Note: the PDK is modified. The flow below ran on IHP SG13G2 with a modified .lib file, in which the cells' delays, pin capacitances and power were randomly rescaled. The results are therefore not those of the original IHP SG13G2. The other PDK files (.lef, .gds, wire RC) are unchanged.

==> config.mk <==
export PLATFORM = ihp-sg13g2
export DESIGN_NAME = fifo_pop_referee
export DESIGN_NICKNAME = d
export VERILOG_FILES = /design/src/rtl/fifo_pop_referee.sv
export SDC_FILE = /design/constraint.sdc
export NUM_CORES = 1
export LEC_CHECK = 0
export ABC_AREA = 1
export ABC_CLOCK_PERIOD_IN_PS = 1600
export BUFFER_PORTS_ARGS = -buffer_cell sg13g2_buf_2
export CAP_MARGIN = 20
export CELL_PAD_IN_SITES_DETAIL_PLACEMENT = 2
export CELL_PAD_IN_SITES_GLOBAL_PLACEMENT = 2
export CORE_MARGIN = 17
export CORE_UTILIZATION = 25
export DETAILED_ROUTE_END_ITERATION = 16
export GPL_ROUTABILITY_DRIVEN = 1
export HOLD_SLACK_MARGIN = 0.08
export LIB_FILES = /design/modified/sg13g2_stdcell_typ_1p20V_25C.lib
export PLACE_DENSITY_LB_ADDON = 0.1
export SKIP_CTS_REPAIR_TIMING = 1
export SYNTH_ARGS = -nofsm -noshare
export SYNTH_HDL_FRONTEND = slang
export SYNTH_SLANG_ARGS = --single-unit
==> constraint.sdc <==
create_clock -name clk -period 1.6 [get_ports clk]
set_clock_uncertainty 0.15 [all_clocks]
set_input_delay 0.32 -clock clk [delete_from_list [all_inputs] [get_ports clk]]
set_output_delay 0.32 -clock clk [all_outputs]
set_load 0.03 [all_outputs]
==> src/rtl/fifo_pop_referee.sv <==
// Read-side referee: round-robin pops from four source FIFOs, routes each word to a destination FIFO by bits [DATA_W-1:DATA_W-2].
// Optional build macro STRICT_PRIORITY_EN selects fixed priority (source 0 highest) instead of round-robin.
module fifo_pop_referee #(
  parameter int unsigned DATA_W = 12,
  parameter int unsigned N_SRC  = 4
) (
  input  logic              clk,
  input  logic              reset,
  input  logic [3:0]        state,
  input  logic [N_SRC-1:0]  src_empty,
  input  logic [DATA_W-1:0] src_data0,
  input  logic [DATA_W-1:0] src_data1,
  input  logic [DATA_W-1:0] src_data2,
  input  logic [DATA_W-1:0] src_data3,
  input  logic [N_SRC-1:0]  dst_almost_full,
  output logic [N_SRC-1:0]  pop,
  output logic [N_SRC-1:0]  push,
  output logic [DATA_W-1:0] data_out,
  output logic              idle
);

  typedef enum logic [3:0] {
    ST_RESET  = 4'b0001,
    ST_INIT   = 4'b0010,
    ST_IDLE   = 4'b0100,
    ST_ACTIVE = 4'b1000
  } ctrl_state_e;

  logic [N_SRC-1:0]  eligible;
  logic [N_SRC-1:0]  grant;
  logic [1:0]        grant_idx;
  logic [1:0]        idx;
  logic              found;
  logic [1:0]        search_base;
  logic [1:0]        pop_idx;
  logic              s1_v;
  logic [1:0]        s1_sel;
  logic [DATA_W-1:0] s1_word;
  logic [N_SRC-1:0]  push_next;

  // Masking with the current pop stops a second pop before src_empty reflects the first.
  always_comb begin
    grant     = '0;
    grant_idx = '0;
    idx       = '0;
    found     = 1'b0;
    eligible  = ~src_empty & ~pop;
    if (state == ST_ACTIVE && dst_almost_full == '0) begin
      for (int unsigned i = 0; i < N_SRC; i++) begin
        idx = search_base + 2'(i);
        if (!found && eligible[idx]) begin
          found          = 1'b1;
          grant_idx      = idx;
          grant[idx]     = 1'b1;
        end
      end
    end
  end

`ifdef STRICT_PRIORITY_EN
  always_comb search_base = '0;
`else
  logic [1:0] rr_ptr;

  always_ff @(posedge clk or negedge reset) begin
    if (!reset)                  rr_ptr <= '0;
    else if (state == ST_RESET)  rr_ptr <= '0;
    else if (found)              rr_ptr <= grant_idx + 2'd1;
  end

  always_comb search_base = rr_ptr;
`endif

  always_comb begin
    pop_idx = '0;
    for (int unsigned i = 0; i < N_SRC; i++)
      if (pop[i]) pop_idx = 2'(i);
  end

  always_comb begin
    case (s1_sel)
      2'd0:    s1_word = src_data0;
      2'd1:    s1_word = src_data1;
      2'd2:    s1_word = src_data2;
      default: s1_word = src_data3;
    endcase
    push_next = '0;
    push_next[s1_word[DATA_W-1 -: 2]] = 1'b1;
  end

  // Stage 0 is the registered pop; stage 1 waits for the source's registered data.
  always_ff @(posedge clk or negedge reset) begin
    if (!reset) begin
      pop      <= '0;
      push     <= '0;
      data_out <= '0;
      s1_v     <= 1'b0;
      s1_sel   <= '0;
      idle     <= 1'b1;
    end else if (state == ST_RESET) begin
      pop      <= '0;
      push     <= '0;
      data_out <= '0;
      s1_v     <= 1'b0;
      s1_sel   <= '0;
      idle     <= 1'b1;
    end else begin
      pop    <= grant;
      s1_v   <= |pop;
      s1_sel <= pop_idx;
      if (s1_v) begin
        data_out <= s1_word;
        push     <= push_next;
      end else begin
        push     <= '0;
      end
      idle <= (grant == '0) && (pop == '0) && (src_empty == '1);
    end
  end

endmodule

==> ihp-sg13g2_excerpts/config.mk <==
# From ihp-sg13g2/config.mk (excerpt)
# The design's config.mk overrides what is set with ?=.
export DONT_USE_CELLS += \
sg13g2_lgcp_1 \
sg13g2_sighold \
sg13g2_slgcp_1 \
sg13g2_dfrbp_2
export MIN_ROUTING_LAYER    ?= Metal2
export MAX_ROUTING_LAYER    ?= Metal5
==> ihp-sg13g2_excerpts/tech.lef <==
# From ihp-sg13g2/lef/sg13g2_tech.lef (excerpt)
LAYER Metal2
  TYPE ROUTING ;
  DIRECTION VERTICAL ;
  PITCH 0.48 ;
  WIDTH 0.20 ;
END Metal2
LAYER Metal3
  TYPE ROUTING ;
  DIRECTION HORIZONTAL ;
  PITCH 0.42 ;
  WIDTH 0.20 ;
END Metal3
LAYER Metal4
  TYPE ROUTING ;
  DIRECTION VERTICAL ;
  PITCH 0.48 ;
  WIDTH 0.20 ;
END Metal4
LAYER Metal5
  TYPE ROUTING ;
  DIRECTION HORIZONTAL ;
  PITCH 0.42 ;
  WIDTH 0.20 ;
END Metal5
# From ihp-sg13g2/lef/sg13g2_stdcell.lef (excerpt)
SITE CoreSite
  CLASS CORE ;
  SIZE 0.48 BY 3.78 ;
END CoreSite
==> ihp-sg13g2_excerpts/setRC.tcl <==
# From ihp-sg13g2/setRC.tcl (excerpt)
# Resistance in kohm and capacitance in pF, per um of wire. Final timing uses extracted values instead.
set_layer_rc -layer Metal2 -resistance 2.53519E-03 -capacitance 1.69121E-04
set_layer_rc -layer Metal3 -resistance 1.54329E-03 -capacitance 1.82832E-04
set_layer_rc -layer Metal4 -resistance 6.31424E-04 -capacitance 1.66454E-04
set_layer_rc -layer Metal5 -resistance 6.84051E-04 -capacitance 8.57431E-05
set_wire_rc -signal -resistance 2.07259E-03 -capacitance 1.73072E-04
set_wire_rc -clock -resistance 2.48603E-03 -capacitance 1.44812E-04
==> ihp-sg13g2_excerpts/modified/cells.lib <==
/* Modified .lib (not the original IHP SG13G2 values) */
/* An excerpt, not the whole library; the values are the modified ones that the flow read. It holds,
   for a selection of cell families, the type with the most instances after synthesis of run 1. It
   also covers part of the worst setup path after synthesis of run 1. Some of that path's arcs have
   their delay table, with only the index points near the path's slews and loads. The other tables
   are samples, cut to their first index points. Other cells, attributes and tables are omitted. */
/* /design/modified/sg13g2_stdcell_typ_1p20V_25C.lib (modified) */
library (sg13g2_stdcell_typ_1p20V_25C) {
  delay_model : table_lookup;
  capacitive_load_unit (1,pf);
  leakage_power_unit : "1pW";
  time_unit : "1ns";
  voltage_unit : "1V";
  nom_voltage : 1.2;
  power_lut_template (POWER_7x7ds1) {
    variable_1 : input_transition_time;
    variable_2 : total_output_net_capacitance;
  }
  lu_table_template (TIMING_DELAY_7x7ds1) {
    variable_1 : input_net_transition;
    variable_2 : total_output_net_capacitance;
  }
  power_lut_template (passive_POWER_7x1ds1) {
    variable_1 : input_transition_time;
  }
  cell (sg13g2_a22oi_1) {
    area : 10.8486;
    cell_leakage_power : 91.6509;
    pin (Y) {
      direction : "output";
      function : "!((A1*A2)+(B1*B2))";
      max_capacitance : 0.3;
      timing () {
        related_pin : "A1";
        timing_sense : negative_unate;
        timing_type : combinational;
        cell_rise (TIMING_DELAY_7x7ds1) {
          index_1 ("0.0186, 0.0966");
          index_2 ("0.001, 0.0234, 0.039");
          values ( \
            "0.0838167, 0.287602, 0.427399", \
            "0.127143, 0.339227, 0.479601" \
          );
        }
      }
      internal_power () {
        related_pin : "B2";
        rise_power (POWER_7x7ds1) {
          index_1 ("0.0186, 0.0966");
          index_2 ("0.001, 0.0234, 0.039");
          values ( \
            "0.00233809, 0.00255887, 0.00254821", \
            "0.00209882, 0.00235456, 0.00240915" \
          );
        }
      }
    }
    pin (A1) {
      direction : "input";
      capacitance : 0.00325879;
      rise_capacitance : 0.0032346;
      fall_capacitance : 0.00328298;
    }
    pin (A2) {
      direction : "input";
      capacitance : 0.00325047;
      rise_capacitance : 0.00330441;
      fall_capacitance : 0.00319655;
    }
    pin (B1) {
      direction : "input";
      capacitance : 0.00318976;
      rise_capacitance : 0.0033338;
      fall_capacitance : 0.00304573;
    }
    pin (B2) {
      direction : "input";
      capacitance : 0.00316616;
      rise_capacitance : 0.00323273;
      fall_capacitance : 0.0030996;
    }
  }
  cell (sg13g2_and4_1) {
    area : 14.5152;
    cell_leakage_power : 161.024;
    pin (X) {
      direction : "output";
      function : "(A*B*C*D)";
      max_capacitance : 0.3;
      timing () {
        related_pin : "A";
        timing_sense : positive_unate;
        timing_type : combinational;
        cell_rise (TIMING_DELAY_7x7ds1) {
          index_1 ("0.0186, 0.0966, 0.174");
          index_2 ("0.001, 0.0234");
          values ( \
            "0.195707, 0.338238", \
            "0.247439, 0.39115", \
            "0.289691, 0.434979" \
          );
        }
      }
    }
    pin (A) {
      direction : "input";
      capacitance : 0.00279633;
      rise_capacitance : 0.00278055;
      fall_capacitance : 0.00281211;
    }
    pin (B) {
      direction : "input";
      capacitance : 0.00294503;
      rise_capacitance : 0.00298571;
      fall_capacitance : 0.00290435;
    }
    pin (C) {
      direction : "input";
      capacitance : 0.0029396;
      rise_capacitance : 0.00299126;
      fall_capacitance : 0.00288794;
    }
    pin (D) {
      direction : "input";
      capacitance : 0.002949;
      rise_capacitance : 0.0030118;
      fall_capacitance : 0.00288619;
    }
  }
  cell (sg13g2_buf_1) {
    area : 7.2576;
    cell_leakage_power : 104.801;
    pin (X) {
      direction : "output";
      function : "A";
      max_capacitance : 0.3;
      timing () {
        related_pin : "A";
        timing_sense : positive_unate;
        timing_type : combinational;
        cell_rise (TIMING_DELAY_7x7ds1) {
          index_1 ("0.0186, 0.0966, 0.174");
          index_2 ("0.001, 0.0234, 0.039");
          values ( \
            "0.057156, 0.132612, 0.182725", \
            "0.0954204, 0.171612, 0.221806", \
            "0.119356, 0.196396, 0.246494" \
          );
        }
      }
    }
    pin (A) {
      direction : "input";
      capacitance : 0.00205968;
      rise_capacitance : 0.00208638;
      fall_capacitance : 0.00203299;
    }
  }
  cell (sg13g2_dfrbpq_1) {
    area : 48.9888;
    cell_leakage_power : 479.885;
    pin (Q) {
      direction : "output";
      function : "IQ";
      max_capacitance : 0.3;
      timing () {
        related_pin : "CLK";
        timing_sense : non_unate;
        timing_type : rising_edge;
        cell_fall (TIMING_DELAY_7x7ds1) {
          index_1 ("0.0186, 0.0966, 0.174");
          index_2 ("0.0234, 0.039");
          values ( \
            "0.324133, 0.377783", \
            "0.382622, 0.436485", \
            "0.421766, 0.475569" \
          );
        }
      }
    }
    pin (CLK) {
      direction : "input";
      capacitance : 0.00354519;
      rise_capacitance : 0.00380077;
      fall_capacitance : 0.00324701;
      internal_power () {
        rise_power (passive_POWER_7x1ds1) {
          index_1 ("0.0186, 0.0966, 0.174");
          values ( \
            "0.00773276, 0.00746235, 0.00748083" \
          );
        }
      }
    }
    pin (D) {
      direction : "input";
      capacitance : 0.00181711;
      rise_capacitance : 0.0018042;
      fall_capacitance : 0.00183004;
    }
    pin (RESET_B) {
      direction : "input";
      capacitance : 0.00651092;
      rise_capacitance : 0.00652364;
      fall_capacitance : 0.00650033;
    }
    ff (IQ,IQN) {
      clear : "RESET_B'";
      clocked_on : "CLK";
      next_state : "D";
    }
  }
  cell (sg13g2_inv_1) {
    area : 5.4432;
    cell_leakage_power : 55.4428;
    pin (Y) {
      direction : "output";
      function : "!(A)";
      max_capacitance : 0.3;
    }
    pin (A) {
      direction : "input";
      capacitance : 0.00260938;
      rise_capacitance : 0.00265647;
      fall_capacitance : 0.0025623;
    }
  }
  cell (sg13g2_inv_4) {
    area : 10.8864;
    pin (Y) {
      direction : "output";
      function : "!(A)";
      max_capacitance : 1.2;
      timing () {
        related_pin : "A";
        timing_sense : negative_unate;
        timing_type : combinational;
        cell_rise (TIMING_DELAY_7x7ds1) {
          index_1 ("0.0186, 0.0966, 0.174");
          index_2 ("0.001, 0.0936, 0.156");
          values ( \
            "0.0282399, 0.142652, 0.216009", \
            "0.0525015, 0.214333, 0.290528", \
            "0.0641708, 0.270975, 0.356328" \
          );
        }
      }
    }
    pin (A) {
      direction : "input";
      capacitance : 0.0102112;
      rise_capacitance : 0.0103943;
      fall_capacitance : 0.010028;
    }
  }
  cell (sg13g2_nand2_1) {
    area : 7.2576;
    cell_leakage_power : 47.9349;
    pin (Y) {
      direction : "output";
      function : "!(A*B)";
      max_capacitance : 0.3;
    }
    pin (A) {
      direction : "input";
      capacitance : 0.00363627;
      rise_capacitance : 0.00368883;
      fall_capacitance : 0.00358372;
    }
    pin (B) {
      direction : "input";
      capacitance : 0.00375243;
      rise_capacitance : 0.003901;
      fall_capacitance : 0.00360385;
    }
  }
  cell (sg13g2_nand2_2) {
    area : 10.8864;
    pin (Y) {
      direction : "output";
      function : "!(A*B)";
      max_capacitance : 0.6;
      timing () {
        related_pin : "A";
        timing_sense : negative_unate;
        timing_type : combinational;
        cell_fall (TIMING_DELAY_7x7ds1) {
          index_1 ("0.0966, 0.174");
          index_2 ("0.001, 0.0468");
          values ( \
            "0.0807826, 0.282009", \
            "0.100363, 0.341699" \
          );
        }
      }
    }
    pin (A) {
      direction : "input";
      capacitance : 0.00704544;
      rise_capacitance : 0.00716212;
      fall_capacitance : 0.00692878;
    }
    pin (B) {
      direction : "input";
      capacitance : 0.00719854;
      rise_capacitance : 0.00749991;
      fall_capacitance : 0.00689718;
    }
  }
  cell (sg13g2_nor2_1) {
    area : 7.2576;
    cell_leakage_power : 57.2172;
    pin (Y) {
      direction : "output";
      function : "!(A+B)";
      max_capacitance : 0.3;
      internal_power () {
        related_pin : "B";
        rise_power (POWER_7x7ds1) {
          index_1 ("0.0186, 0.0966");
          index_2 ("0.001, 0.0234, 0.039");
          values ( \
            "0.00249055, 0.00295639, 0.00295918", \
            "0.00239755, 0.00267397, 0.00271358" \
          );
        }
      }
    }
    pin (A) {
      direction : "input";
      capacitance : 0.00297987;
      rise_capacitance : 0.00295194;
      fall_capacitance : 0.0030078;
    }
    pin (B) {
      direction : "input";
      capacitance : 0.00286068;
      rise_capacitance : 0.00293291;
      fall_capacitance : 0.00278843;
    }
  }
  cell (sg13g2_nor2_2) {
    area : 10.8864;
    pin (Y) {
      direction : "output";
      function : "!(A+B)";
      max_capacitance : 0.3;
      timing () {
        related_pin : "B";
        timing_sense : negative_unate;
        timing_type : combinational;
        cell_fall (TIMING_DELAY_7x7ds1) {
          index_1 ("0.0186, 0.0966, 0.174");
          index_2 ("0.001, 0.0234, 0.039");
          values ( \
            "0.019362, 0.0466582, 0.0637538", \
            "0.0378606, 0.0853088, 0.107251", \
            "0.0476102, 0.110607, 0.138674" \
          );
        }
      }
    }
    pin (A) {
      direction : "input";
      capacitance : 0.00568725;
      rise_capacitance : 0.00564245;
      fall_capacitance : 0.00573206;
    }
    pin (B) {
      direction : "input";
      capacitance : 0.00549223;
      rise_capacitance : 0.0056361;
      fall_capacitance : 0.00534836;
    }
  }
  cell (sg13g2_xnor2_1) {
    area : 14.5152;
    cell_leakage_power : 229.825;
    pin (Y) {
      direction : "output";
      function : "!(A^B)";
      max_capacitance : 0.3;
      timing () {
        related_pin : "A";
        timing_sense : non_unate;
        timing_type : combinational;
        cell_rise (TIMING_DELAY_7x7ds1) {
          index_1 ("0.0186, 0.0966, 0.174");
          index_2 ("0.001, 0.0234, 0.039");
          values ( \
            "0.0620116, 0.212513, 0.315036", \
            "0.0934091, 0.249185, 0.352122", \
            "0.112914, 0.280858, 0.384685" \
          );
        }
      }
    }
    pin (A) {
      direction : "input";
      capacitance : 0.00505961;
      rise_capacitance : 0.00508948;
      fall_capacitance : 0.00502974;
    }
    pin (B) {
      direction : "input";
      capacitance : 0.00457948;
      rise_capacitance : 0.00459865;
      fall_capacitance : 0.00456031;
    }
  }
}
Results with the modified .lib:
Use of the excerpt's cells after synthesis of run 1
{"cell": "nor2_1", "n": 46, "total_area_um2": 333.8}
{"cell": "a22oi_1", "n": 33, "total_area_um2": 358.0}
{"cell": "dfrbpq_1", "n": 26, "total_area_um2": 1273.7}
{"cell": "inv_1", "n": 26, "total_area_um2": 141.5}
{"cell": "nand2_1", "n": 15, "total_area_um2": 108.9}
{"cell": "nor2_2", "n": 11, "total_area_um2": 119.8}
{"cell": "buf_1", "n": 5, "total_area_um2": 36.3}
{"cell": "inv_4", "n": 3, "total_area_um2": 32.7}
{"cell": "and4_1", "n": 1, "total_area_um2": 14.5}
{"cell": "xnor2_1", "n": 1, "total_area_um2": 14.5}
{"cell": "nand2_2", "n": 1, "total_area_um2": 10.9}
{"cell": "types not in the excerpt (15)", "n": 59, "total_area_um2": 611.5}
{"cell": "total", "n": 227, "total_area_um2": 3056.0}

Slew, load and delay along the worst setup path after synthesis of run 1
OpenSTA, ideal clock, no wires.
{"block": "synth_path_start", "kind": "reg-to-reg", "launch_clock_arrival_ns": 0.0000}
{"cell": "dfrbpq_1", "pins": "CLK to Q", "edge_in_out": "rise to fall", "input_slew_ns": 0.0000, "fanout": 4, "load_pF": 0.0382, "arc_delay_ns": 0.3612, "out_arrival_ns": 0.3612}
{"cell": "nor2_1", "pins": "B to Y", "edge_in_out": "fall to rise", "input_slew_ns": 0.1904, "fanout": 3, "load_pF": 0.0095, "arc_delay_ns": 0.1346, "out_arrival_ns": 0.4958}
{"cell": "nor2_1", "pins": "B to Y", "edge_in_out": "rise to fall", "input_slew_ns": 0.1194, "fanout": 2, "load_pF": 0.0056, "arc_delay_ns": 0.0622, "out_arrival_ns": 0.5580}
{"cell": "nor2_1", "pins": "B to Y", "edge_in_out": "fall to rise", "input_slew_ns": 0.0424, "fanout": 1, "load_pF": 0.0029, "arc_delay_ns": 0.0531, "out_arrival_ns": 0.6111}
{"cell": "nor2b_1", "pins": "A to Y", "edge_in_out": "rise to fall", "input_slew_ns": 0.0467, "fanout": 2, "load_pF": 0.0087, "arc_delay_ns": 0.0494, "out_arrival_ns": 0.6605}
{"cell": "nor2_2", "pins": "A to Y", "edge_in_out": "fall to rise", "input_slew_ns": 0.0402, "fanout": 4, "load_pF": 0.0145, "arc_delay_ns": 0.0855, "out_arrival_ns": 0.7460}
{"cell": "nor2_2", "pins": "A to Y", "edge_in_out": "rise to fall", "input_slew_ns": 0.0780, "fanout": 1, "load_pF": 0.0100, "arc_delay_ns": 0.0575, "out_arrival_ns": 0.8036}
{"cell": "inv_4", "pins": "A to Y", "edge_in_out": "fall to rise", "input_slew_ns": 0.0373, "fanout": 4, "load_pF": 0.0197, "arc_delay_ns": 0.0595, "out_arrival_ns": 0.8631}
{"cell": "nor2_2", "pins": "B to Y", "edge_in_out": "rise to fall", "input_slew_ns": 0.0521, "fanout": 1, "load_pF": 0.0051, "arc_delay_ns": 0.0338, "out_arrival_ns": 0.8969}
{"cell": "inv_2", "pins": "A to Y", "edge_in_out": "fall to rise", "input_slew_ns": 0.0370, "fanout": 2, "load_pF": 0.0086, "arc_delay_ns": 0.0570, "out_arrival_ns": 0.9539}
{"cell": "nor2b_2", "pins": "A to Y", "edge_in_out": "rise to fall", "input_slew_ns": 0.0479, "fanout": 1, "load_pF": 0.0054, "arc_delay_ns": 0.0329, "out_arrival_ns": 0.9868}
{"cell": "nor2_2", "pins": "B to Y", "edge_in_out": "fall to rise", "input_slew_ns": 0.0267, "fanout": 3, "load_pF": 0.0184, "arc_delay_ns": 0.0856, "out_arrival_ns": 1.0724}
{"cell": "nand2_2", "pins": "A to Y", "edge_in_out": "rise to fall", "input_slew_ns": 0.1347, "fanout": 1, "load_pF": 0.0054, "arc_delay_ns": 0.1117, "out_arrival_ns": 1.1841}
{"cell": "nor2b_2", "pins": "A to Y", "edge_in_out": "fall to rise", "input_slew_ns": 0.0808, "fanout": 1, "load_pF": 0.0056, "arc_delay_ns": 0.0609, "out_arrival_ns": 1.2450}
{"cell": "nor2_2", "pins": "B to Y", "edge_in_out": "rise to fall", "input_slew_ns": 0.0517, "fanout": 1, "load_pF": 0.0051, "arc_delay_ns": 0.0337, "out_arrival_ns": 1.2787}
{"cell": "inv_2", "pins": "A to Y", "edge_in_out": "fall to rise", "input_slew_ns": 0.0298, "fanout": 1, "load_pF": 0.0018, "arc_delay_ns": 0.0361, "out_arrival_ns": 1.3148}
{"block": "synth_path_end", "t_arrival_ns": 1.3148, "required_time_ns": 1.2691, "setup_slack_ns": -0.0457}

Results with the modified .lib:
==> key figures, run 1 <==
Outcome
  – Outcome: finished with violations
  – Failing checks: negative setup slack

STA
  – Final hold violation count: 0
  – Final TNS setup: -707.1 ps
  – Worst setup margin: -162.3 ps
  – Final Cycle Share: 110.1%
  – Slew Viols, Final: 0
  – Final setup viols: 6
  – Min cycle time layout: around 1800 ps
  – Peak Freq: ~570 MHz
  – RSZ-0062 raised after global routing: yes
  – Max-fanout violation count: 0
  – Slew headroom: between 90% and 100%
  – Slew @ Worst Pin: approximately 250 ps

Floorplanning
  – Die Y: 144.6 microns
  – Die W: 144.6 microns
  – TAP cells: 0
  – Core area: 11630 sq um
  – Die Area: 20900 sq um
  – Starting Density: 26.28%
  – I/O Pins: 83
  – Row count: 28

Routing
  – Final WL: 10.05 mm
  – WL Metal2: roughly 6.2 mm
  – Post-DRT Antenna Nets: 0
  – DRT Pass-1 Iters: 4
  – # DRC: 0
  – Total number of vias: 1996
  – Initial DRC Count: 107
  – Vias/cell: 5.323
  – DR WL/cell: 26.79 microns
  – Metal3 WL: 3.817 mm
  – Metal4 wire len: ~18 microns

Synthesis
  – Post-synthesis cell type count: 26
  – Syn avg cell area: 13.47 sq um
  – Synthesized cell area: 3057 sq um
  – Most area-consuming cells after synthesis: dfrbpq_1, a22oi_1, nor2_1, nor3_1, inv_1
  – Yosys warns: 1
  – Syn_nets: 289
  – Flops & latches, synth: 26
  – Yosys top cell by area: dfrbpq_1
  – Register area share after synthesis: between 40% and 50%
  – Yosys top cell area share: 41.68%
  – Post-Synthesis Cells: ~230

Pwr
  – Leakage: 401.9 nW
  – Clock Power Share: 23.0%
  – Peak supply drop: about 4.3 mV
  – Power Density: approximately 310 nW/um^2
  – Share of power burned in registers: 45.8%
  – Sw Ratio: 30.37%
  – Gate power share: around 31%
  – Switching power: between 0.4 and 0.5 mW
  – Internal Power: 1.011 mW

Final layout
  – FILL cells: 834
  – Post-route insts no fill: 375
  – Util after Layout: approximately two fifths
  – Ant. Diodes: 0
  – Nets: 436
  – Share of cells above drive strength 1: 48.53%
  – Design Area, Final: 4696 sq um
  – P&R area growth vs syn: 53.59%

GRT
  – GRT Overall Usage: under 10%
  – Initial antenna violation count: 0
  – Number of global-route vias before repair: about 2200
  – Largest net degree at the start of global routing: 9
  – First-pass GRT wire length: around 15 mm
  – Total gr overflow: 0

Setup path
  – CP Max Fanout: 4
  – Worst R2R Setup Slack: -160 ps
  – Crit Path Class: register to register
  – Critical path startpoint category: register
  – CP required: 1520 ps
  – Element type at the critical path end: register
  – Critical path arrival: 1680 ps

CTS
  – Clock Path Buffers: 2
  – CTS tree: done
  – CTS sink cnt: 26
  – Total CTS buffers: 5
  – Worst skew pair latency: 230 ps
  – Clock transition at the registers of the reported paths: 70 ps
  – H-tree depth: 2
  – Root buffer cell: buf_4

Hold path
  – Worst Hold Class: primary input to asynchronous set/reset pin

Placed design
  – I/O Buffers: around 80
  – Routability cong.: 0.5136
  – Placed cell area: 4186 sq um
  – Place WS: -202.1 ps
  – Detailed placement HPWL: about 8 mm
  – Placed cells: roughly 350

Run
  – Number of max-cap violations: 0
final timing paths:
path	end	depth (start not counted)	from
max reg2reg	rr_ptr[0]	14	rr_ptr[0]
max	rr_ptr[0]	14	rr_ptr[0]
max in group asynchronous	data_out[6]	2	reset
min reg2reg	data_out[11]	1	data_out[11]
min	pop[2]	1	reset
min in group clk	pop[0]	5	dst_almost_full[1]
cell usage after synthesis:
library cell / n
nor2_1: 46
a22oi_1: 33
dfrbpq_1: 26
inv_1: 26
nor3_1: 18
nand2_1: 15
nor2_2: 11
nor2b_1: 10
inv_2: 7
buf_1: 5
nor4_1: 4
a21oi_1: 3
inv_4: 3
nor3_2: 3
buf_2: 2
buf_8: 2
nand3_1: 2
nand4_1: 2
nor2b_2: 2
a21o_1: 1
and2_1: 1
and3_1: 1
and4_1: 1
nand2_2: 1
nor4_2: 1
xnor2_1: 1
stage by stage:
stage	power (mW)	hold slack, ps
2_1_floorplan	0.9074	320.4
3_3_place_gp	1.072	342.4
3_5_place_dp	1.077	338.9
4_1_cts	1.417	245.5
5_1_grt	1.551	235.9
6_report	1.453	251.3
critical path, cell delays in order (launching register included):
cell      delay [ps]
dfrbpq_2         360
xnor2_1          210
buf_2            160
nor2_2            30
nor2_2            70
nor2_2            50
inv_4             70
nor2_2            50
inv_4             50
nor2b_2           30
nor2_2           100
nand2_2          110
nor2b_2           60
nor2_2            40
inv_2             40
power by group through the flow:
stage	combinational (mW)	clock, mW	sequential [mW]
3_3_place_gp	0.396	0	0.676
4_1_cts	0.402	0.350	0.665
2_1_floorplan	0.195	0	0.712
6_report	0.453	0.334	0.666
5_1_grt	0.504	0.379	0.667
3_5_place_dp	0.400	0	0.677
layer usage:
layer	vias up	share of wire [%]	global-route usage (%)
Metal1	1073	-	-
Metal2	917	62	17.00
Metal3	6	38	8.932
Metal4	0	0.18	0
Metal5	-	0	0
cell usage in the layout, fill, tap and decap left out, drive strengths merged:
master	Yosys	layout
a21o	1	1
a21oi	3	3
a22oi	33	33
and2	1	1
and3	1	1
and4	1	1
buf	9	157
dfrbpq	26	26
inv	36	36
nand2	16	16
nand3	2	2
nand4	2	2
nor2	57	57
nor2b	12	12
nor3	21	21
nor4	5	5
xnor2	1	1
layout make-up:
class | count | area [sq um] | share of cell area [%]
clock buffer | 8 | 108.9 | 2.318
inverter | 36 | 257.6 | 5.487
multi-input combinational | 156 | 1611 | 34.31
sequential | 26 | 1286 | 27.40
timing repair buffer | 149 | 1432 | 30.49
cell families after synthesis:
group | share of synthesized area (%)
flip-flops | 41.68
AO/OA/AOI/OAI | 13.02
XOR/XNOR | 0.4750
buffers and inverters | 10.69
AND/OR/NAND/NOR | 34.14
state kept, by name, indices dropped and copies added, names as in the netlist:
name      flops
s1_v          1
push          4
pop           4
s1_sel        2
rr_ptr        2
data_out     12
idle          1
Power figures use the tool's default switching activity.
==> run 2, diff against run 1 <==
--- a/config.mk
+++ b/config.mk
@@ -19,6 +19,7 @@
 export LIB_FILES = /design/modified/sg13g2_stdcell_typ_1p20V_25C.lib
 export PLACE_DENSITY_LB_ADDON = 0.1
 export SKIP_CTS_REPAIR_TIMING = 1
+export SKIP_LAST_GASP = 1
 export SYNTH_ARGS = -nofsm -noshare
 export SYNTH_HDL_FRONTEND = slang
 export SYNTH_SLANG_ARGS = --single-unit
Results with the modified .lib:
==> run 2 against run 1 <==
Compared with the run above: the run still ends with negative setup slack unresolved; global-route usage stayed put; register-to-register slack barely moved; utilization fell by 0.47 points; clock power rose by 1%; largest cell class unchanged; final cell count unchanged; first-iteration DRC count up 7.5%; non-clock buffer count did not move.
==> key figures, run 2 (same netlist as run 1, synthesis figures left out) <==
CTS
  – CTS tree: done
  – Worst skew pair latency: 240 ps (about the same)
  – Total CTS buffers: 5 (unchanged)
  – Clock Path Buffers: 2 (unchanged)
  – Root buffer cell: buf_4
  – CTS sink cnt: 26 (unchanged)
  – H-tree depth: 2 (unchanged)
  – Clock transition at the registers of the reported paths: 70 ps (about the same)

Routing
  – DR top layer: Metal4
  – Final WL: 10.02 mm (-0.26%)
  – Metal4 wire len: 18 microns (unchanged)
  – Initial DRC Count: 115 (+7.5%)
  – Total number of vias: 1985 (-0.55%)
  – WL Metal2: 6.230 mm (+0.31%)
  – DRT Pass-1 Iters: 4 (unchanged)
  – Vias/cell: 5.293 (-0.55%)
  – Post-DRT Antenna Nets: 0 (unchanged)
  – DR WL/cell: 26.72 microns (-0.26%)
  – # DRC: 0 (unchanged)
  – Metal3 WL: 3.773 mm (-1.2%)

STA
  – Final setup viols: 6 (unchanged)
  – Slew @ Worst Pin: 261.9 ps (+11.19 ps)
  – Peak Freq: 565.9 MHz (-0.27%)
  – Min cycle time layout: 1767 ps (+4.826 ps)
  – Worst setup margin: -167.1 ps (-4.826 ps)
  – Final hold violation count: 0 (unchanged)
  – Max-fanout violation count: 0 (unchanged)
  – RSZ-0062 raised after global routing: yes
  – Slew Viols, Final: 0 (unchanged)
  – Slew headroom: 89.56% (-0.45 points)
  – Final Cycle Share: 110.4% (+0.30 points)

Final layout
  – Top Registers: data_out (12), pop (4), push (4)
  – Commonest non-fill, non-tap cells in the layout: buf_2, buf_1, nor2_1, a22oi_1, nor2_2
  – Most common cell after layout, fill and taps aside: buf_2
  – Share of cells above drive strength 1: 47.47% (-1.1 points)
  – Nets: 436 (unchanged)
  – Ant. Diodes: 0 (unchanged)
  – Largest register FFs: 12 (unchanged)
  – P&R area growth vs syn: 51.81%
  – Largest reg by FF count: data_out

Pwr
  – Peak supply drop: 4.307 mV (+0.16%)
  – Sw Ratio: 30.62% (+0.25 points)
  – Gate power share: 31.1% (about the same)
  – Leakage: 402.4 nW (+0.13%)
  – Share of power burned in registers: 45.7% (about the same)
  – Power Density: 314.0 nW/um^2 (+1.5%)
  – Switching power: 0.4461 mW (+1.1%)
  – Final Power: 1.457 mW (+0.29%)
  – Internal Power: 1.011 mW (about the same)
  – Clock Power Share: 23.3% (+0.3 points)

Placed design
  – Routability cong.: 0.5136 (unchanged)
  – Detailed placement HPWL: 8.190 mm (unchanged)
  – I/O Buffers: 82 (unchanged)
  – Place WS: -202.1 ps (unchanged)

GRT
  – GRT Overall Usage: 6.228% (unchanged)
  – Number of global-route vias before repair: 2210 (unchanged)
  – Largest net degree at the start of global routing: 9 (unchanged)
  – Initial antenna violation count: 0 (unchanged)
  – Total gr overflow: 0 (unchanged)
  – First-pass GRT wire length: 14.82 mm (unchanged)

Setup path
  – CP required: 1520 ps (about the same)
  – Worst R2R Setup Slack: -170 ps (about the same)
  – Critical path startpoint category: register
  – Reg-to-Reg End: rr_ptr[0]
  – Reg-to-reg startpoint: rr_ptr[0]
  – CP Max Fanout: 4 (unchanged)
  – R2r worst-path depth: 14 (unchanged)
  – Element type at the critical path end: register
  – Worst setup startpoint: rr_ptr[0]
  – Critical path arrival: 1680 ps (about the same)
  – Critical path endpoint: rr_ptr[0]
  – Crit Path Class: register to register

Floorplanning
  – Starting Density: 26.28% (unchanged)
  – I/O Pins: 83 (unchanged)
  – Die W: 144.6 microns (unchanged)
  – TAP cells: 0 (unchanged)
  – Die Y: 144.6 microns (unchanged)
  – Row count: 28 (unchanged)
  – Die Area: 20900 sq um (unchanged)
  – Core area: 11630 sq um (unchanged)

Hold path
  – Worst Hold Class: primary input to asynchronous set/reset pin

Outcome
  – Failing checks: negative setup slack
  – Outcome: finished with violations

Run
  – Number of max-cap violations: 0 (unchanged)
==> run 2: worst min path at each step <==
stage | startpoint | depth (start not counted) | to | slack, ps
6_report | reset | 1 | pop[2] | 250
5_1_grt | reset | 1 | pop[2] | 240
4_1_cts | reset | 1 | pop[2] | 250
3_5_place_dp | data_out[11] | 1 | data_out[11] | 340
3_3_place_gp | data_out[11] | 1 | data_out[11] | 340
2_1_floorplan | reset | 0 | data_out[0] | 320
==> run 2: layout make-up <==
class                           instances  area, sq um
Clock buffer                            8        108.9
Inverter                               36        254.0
Multi-Input combinational cell        156         1611
Fill cell                             843         6993
Sequential cell                        26         1286
Timing Repair Buffer                  149         1381
==> run 2: routing by layer <==
layer,track usage (%),vias to the layer above
Metal5,0,-
Metal4,0,0
Metal3,8.932,4
Metal2,17.00,910
Metal1,-,1071
==> run 2: per-stage QoR <==
step	hold slack, ps	instances	util, %	setup TNS [ps]	cell area, sq um
finish	245.7	375	39.89	-720.6	4641
global route	235.9	375	39.89	-2522	4641
CTS	245.5	360	36.92	-1792	4295
detailed placement	338.9	352	35.98	-1017	4186
global placement	342.4	352	35.98	-558.6	4186
floorplan	320.4	227	-	0	3066
==> run 2: power by group through the flow <==
stage	sequential (mW)	combinational (mW)	clock [mW]
after CTS	0.665	0.402	0.350
after detailed placement	0.677	0.400	0
after global placement	0.676	0.396	0
after floorplan	0.712	0.195	0
after global routing	0.667	0.503	0.379
final	0.666	0.453	0.339
==> run 2: worst max-delay path, stage by stage, from the launching register on <==
cell and delay, ps:
dfrbpq_2 360, xnor2_1 210, buf_2 160, nor2_2 30
nor2_2 70, nor2_2 50, inv_4 70, nor2_2 50
inv_4 50, nor2b_2 30, nor2_2 110, nand2_2 110
nor2b_2 60, nor2_2 40, inv_2 40
==> run 3, diff against run 2 <==
--- a/config.mk
+++ b/config.mk
@@ -17,7 +17,7 @@
 export GPL_ROUTABILITY_DRIVEN = 1
 export HOLD_SLACK_MARGIN = 0.08
 export LIB_FILES = /design/modified/sg13g2_stdcell_typ_1p20V_25C.lib
-export PLACE_DENSITY_LB_ADDON = 0.1
+export PLACE_DENSITY = 0.73
 export SKIP_CTS_REPAIR_TIMING = 1
 export SKIP_LAST_GASP = 1
 export SYNTH_ARGS = -nofsm -noshare
Results with the modified .lib:
==> run 3 against run 2 <==
Compared with the run above: the run still ends with negative setup slack unresolved; utilization is 0.59 points higher; sequential cell count stayed put; die area stayed put; setup slack better by 13 ps; clock power is 3% lower; critical endpoint is now pop[3].
==> key figures, run 3 (same netlist as run 1, synthesis figures left out) <==
GRT
  – Number of global-route vias before repair: 2159 (-2.3%)
  – Initial antenna violation count: 0 (unchanged)
  – Total gr overflow: 0 (unchanged)
  – First-pass GRT wire length: 14.56 mm (-1.8%)
  – Largest net degree at the start of global routing: 9 (unchanged)
  – GRT Overall Usage: 6.054% (-0.17 points)

Pwr
  – Peak supply drop: 4.405 mV (+2.3%)
  – Power Density: 310.5 nW/um^2 (-1.1%)
  – Leakage: 403.7 nW (+0.31%)

Setup path
  – Critical path arrival: 1660 ps (-20 ps)
  – Crit-path slowest cell: dfrbpq_2
  – Worst R2R Setup Slack: -150 ps (about the same)
  – CP Max Fanout: 8 (+4)
  – CP required: 1500 ps (-20 ps)
  – Bufs and invs on worst path: 3 (-1)
  – Reg-to-Reg End: pop[3]
  – Most frequent CP cell: nor2_2
  – WP depth: 11 (-3)
  – Crit-path cells: buf_8 -> nor2_1 -> nor2_2 -> nor2_2 -> nor2_2 -> nor2_2 -> inv_4 -> nor4_2 -> buf_1 -> nor3_2 -> nor3_2
  – Reg-to-reg startpoint: rr_ptr[0]
  – Element type at the critical path end: register
  – Crit Path Class: register to register
  – Crit path max-delay family: simple AND/OR/NAND/NOR gates
  – R2r worst-path depth: 11 (-3)
  – CP max stage delay: 320 ps (-40 ps)
  – Critical path startpoint category: register

STA
  – RSZ-0062 raised after global routing: yes
  – Slew Viols, Final: 0 (unchanged)
  – Final TNS setup: -631.8 ps (+88.77 ps)
  – Final setup viols: 6 (unchanged)
  – Final hold violation count: 0 (unchanged)
  – Min cycle time layout: 1754 ps (-13.36 ps)
  – Final Cycle Share: 109.6% (-0.84 points)
  – Slew headroom: 89.69% (+0.13 points)
  – Worst setup margin: -153.8 ps (+13.36 ps)
  – Peak Freq: 570.2 MHz (+0.76%)
  – Max-fanout violation count: 0 (unchanged)
  – Slew @ Worst Pin: 258.5 ps (-3.317 ps)

Floorplanning
  – I/O Pins: 83 (unchanged)
  – Core area: 11630 sq um (unchanged)
  – TAP cells: 0 (unchanged)
  – Die Area: 20900 sq um (unchanged)
  – Starting Density: 26.28% (unchanged)
  – Die W: 144.6 microns (unchanged)
  – Die Y: 144.6 microns (unchanged)
  – Row count: 28 (unchanged)

Routing
  – WL Metal2: 6.287 mm (+0.91%)
  – Post-DRT Antenna Nets: 0 (unchanged)
  – DR top layer: Metal4
  – Total number of vias: 1999 (+0.71%)
  – Final WL: 10.02 mm (about the same)
  – Vias/cell: 5.302 (+0.17%)
  – Initial DRC Count: 81 (-30%)
  – Metal4 wire len: 73 microns (+310%)
  – # DRC: 0 (unchanged)
  – DR WL/cell: 26.59 microns (-0.51%)
  – Metal3 WL: 3.661 mm (-3.0%)
  – DRT Pass-1 Iters: 4 (unchanged)

Final layout
  – Ant. Diodes: 0 (unchanged)
  – Top Registers: data_out (12), pop (4), push (4)
  – Nets: 438 (+0.46%)
  – Largest register FFs: 12 (unchanged)
  – Commonest non-fill, non-tap cells in the layout: buf_2, buf_1, a22oi_1, nor2_2, nor2_1
  – Design Area, Final: 4710 sq um (+1.5%)
  – Largest reg by FF count: data_out
  – Share of cells above drive strength 1: 49.87% (+2.4 points)
  – Util after Layout: 40.49% (+0.59 points)
  – P&R area growth vs syn: 54.07%
  – Most common cell after layout, fill and taps aside: buf_2

CTS
  – Worst skew pair latency: 240 ps (about the same)
  – CTS sink cnt: 26 (unchanged)
  – Total CTS buffers: 5 (unchanged)
  – Clock Path Buffers: 2 (unchanged)
  – Clock transition at the registers of the reported paths: 70 ps (about the same)
  – Root buffer cell: buf_4
  – CTS tree: done
  – H-tree depth: 2 (unchanged)

Outcome
  – Outcome: finished with violations
  – Failing checks: negative setup slack

Placed design
  – Placed cell area: 4180 sq um (-0.13%)
  – Detailed placement HPWL: 8.208 mm (+0.22%)
  – I/O Buffers: 82 (unchanged)
  – Routability cong.: 0.5512 (+7.3%)

Run
  – Number of max-cap violations: 0 (unchanged)

Hold path
  – Worst Hold Class: primary input to asynchronous set/reset pin
[run 3: cell count changes in the layout (fill, tap and decap cells not counted), sizes merged]
cell / delta
buf: +2
[run 3: layer usage]
layer   vias to the layer above  global-route usage [%]
Metal2                      916                   17.00
Metal5                        -                       0
Metal3                        8                   8.322
Metal4                        0                       0
Metal1                     1075                       -
[run 3: where the power goes]
group	internal (mW)	switching, mW	total, mW
registers	0.651	0.0150	0.666
logic	0.206	0.263	0.468
clock network	0.161	0.167	0.328
total	1.02	0.444	1.46
[run 3: worst max path at each step]
stage                      start         to  slack [ps]
global route           rr_ptr[0]     pop[3]        -260
finish                 rr_ptr[0]     pop[3]        -150
global placement    src_empty[2]  rr_ptr[1]        -150
floorplan                 pop[0]  rr_ptr[0]          20
detailed placement  src_empty[2]  rr_ptr[1]        -190
CTS                    rr_ptr[1]  rr_ptr[0]        -180
[run 3: layout make-up]
| type | instances | area (sq um) |
|---|---|---|
| repair buffers | 151 | 1439 |
| clock buffers | 8 | 108.9 |
| inverters | 36 | 263.1 |
| flip-flops and latches | 26 | 1288 |
| multi-input cells | 156 | 1611 |
| fillers | 835 | 6924 |
[run 3: metrics by stage]
stage / instances / total power, mW / worst slack (ps) / hold WS, ps
3_3_place_gp: 349 / 1.075 / -145.8 / 328.4
4_1_cts: 357 / 1.415 / -175.9 / 270.5
3_5_place_dp: 349 / 1.089 / -186.3 / 335.8
5_1_grt: 377 / 1.549 / -257.5 / 253.1
2_1_floorplan: 227 / 0.9074 / 15.55 / 320.4
6_report: 377 / 1.463 / -153.8 / 268.6
[run 3: worst reg2reg max path: cells and delay by family (launching register included)]
kind	cells	stage delay, ps
buf+inv	3	350
flops	1	320
simple gates	8	770
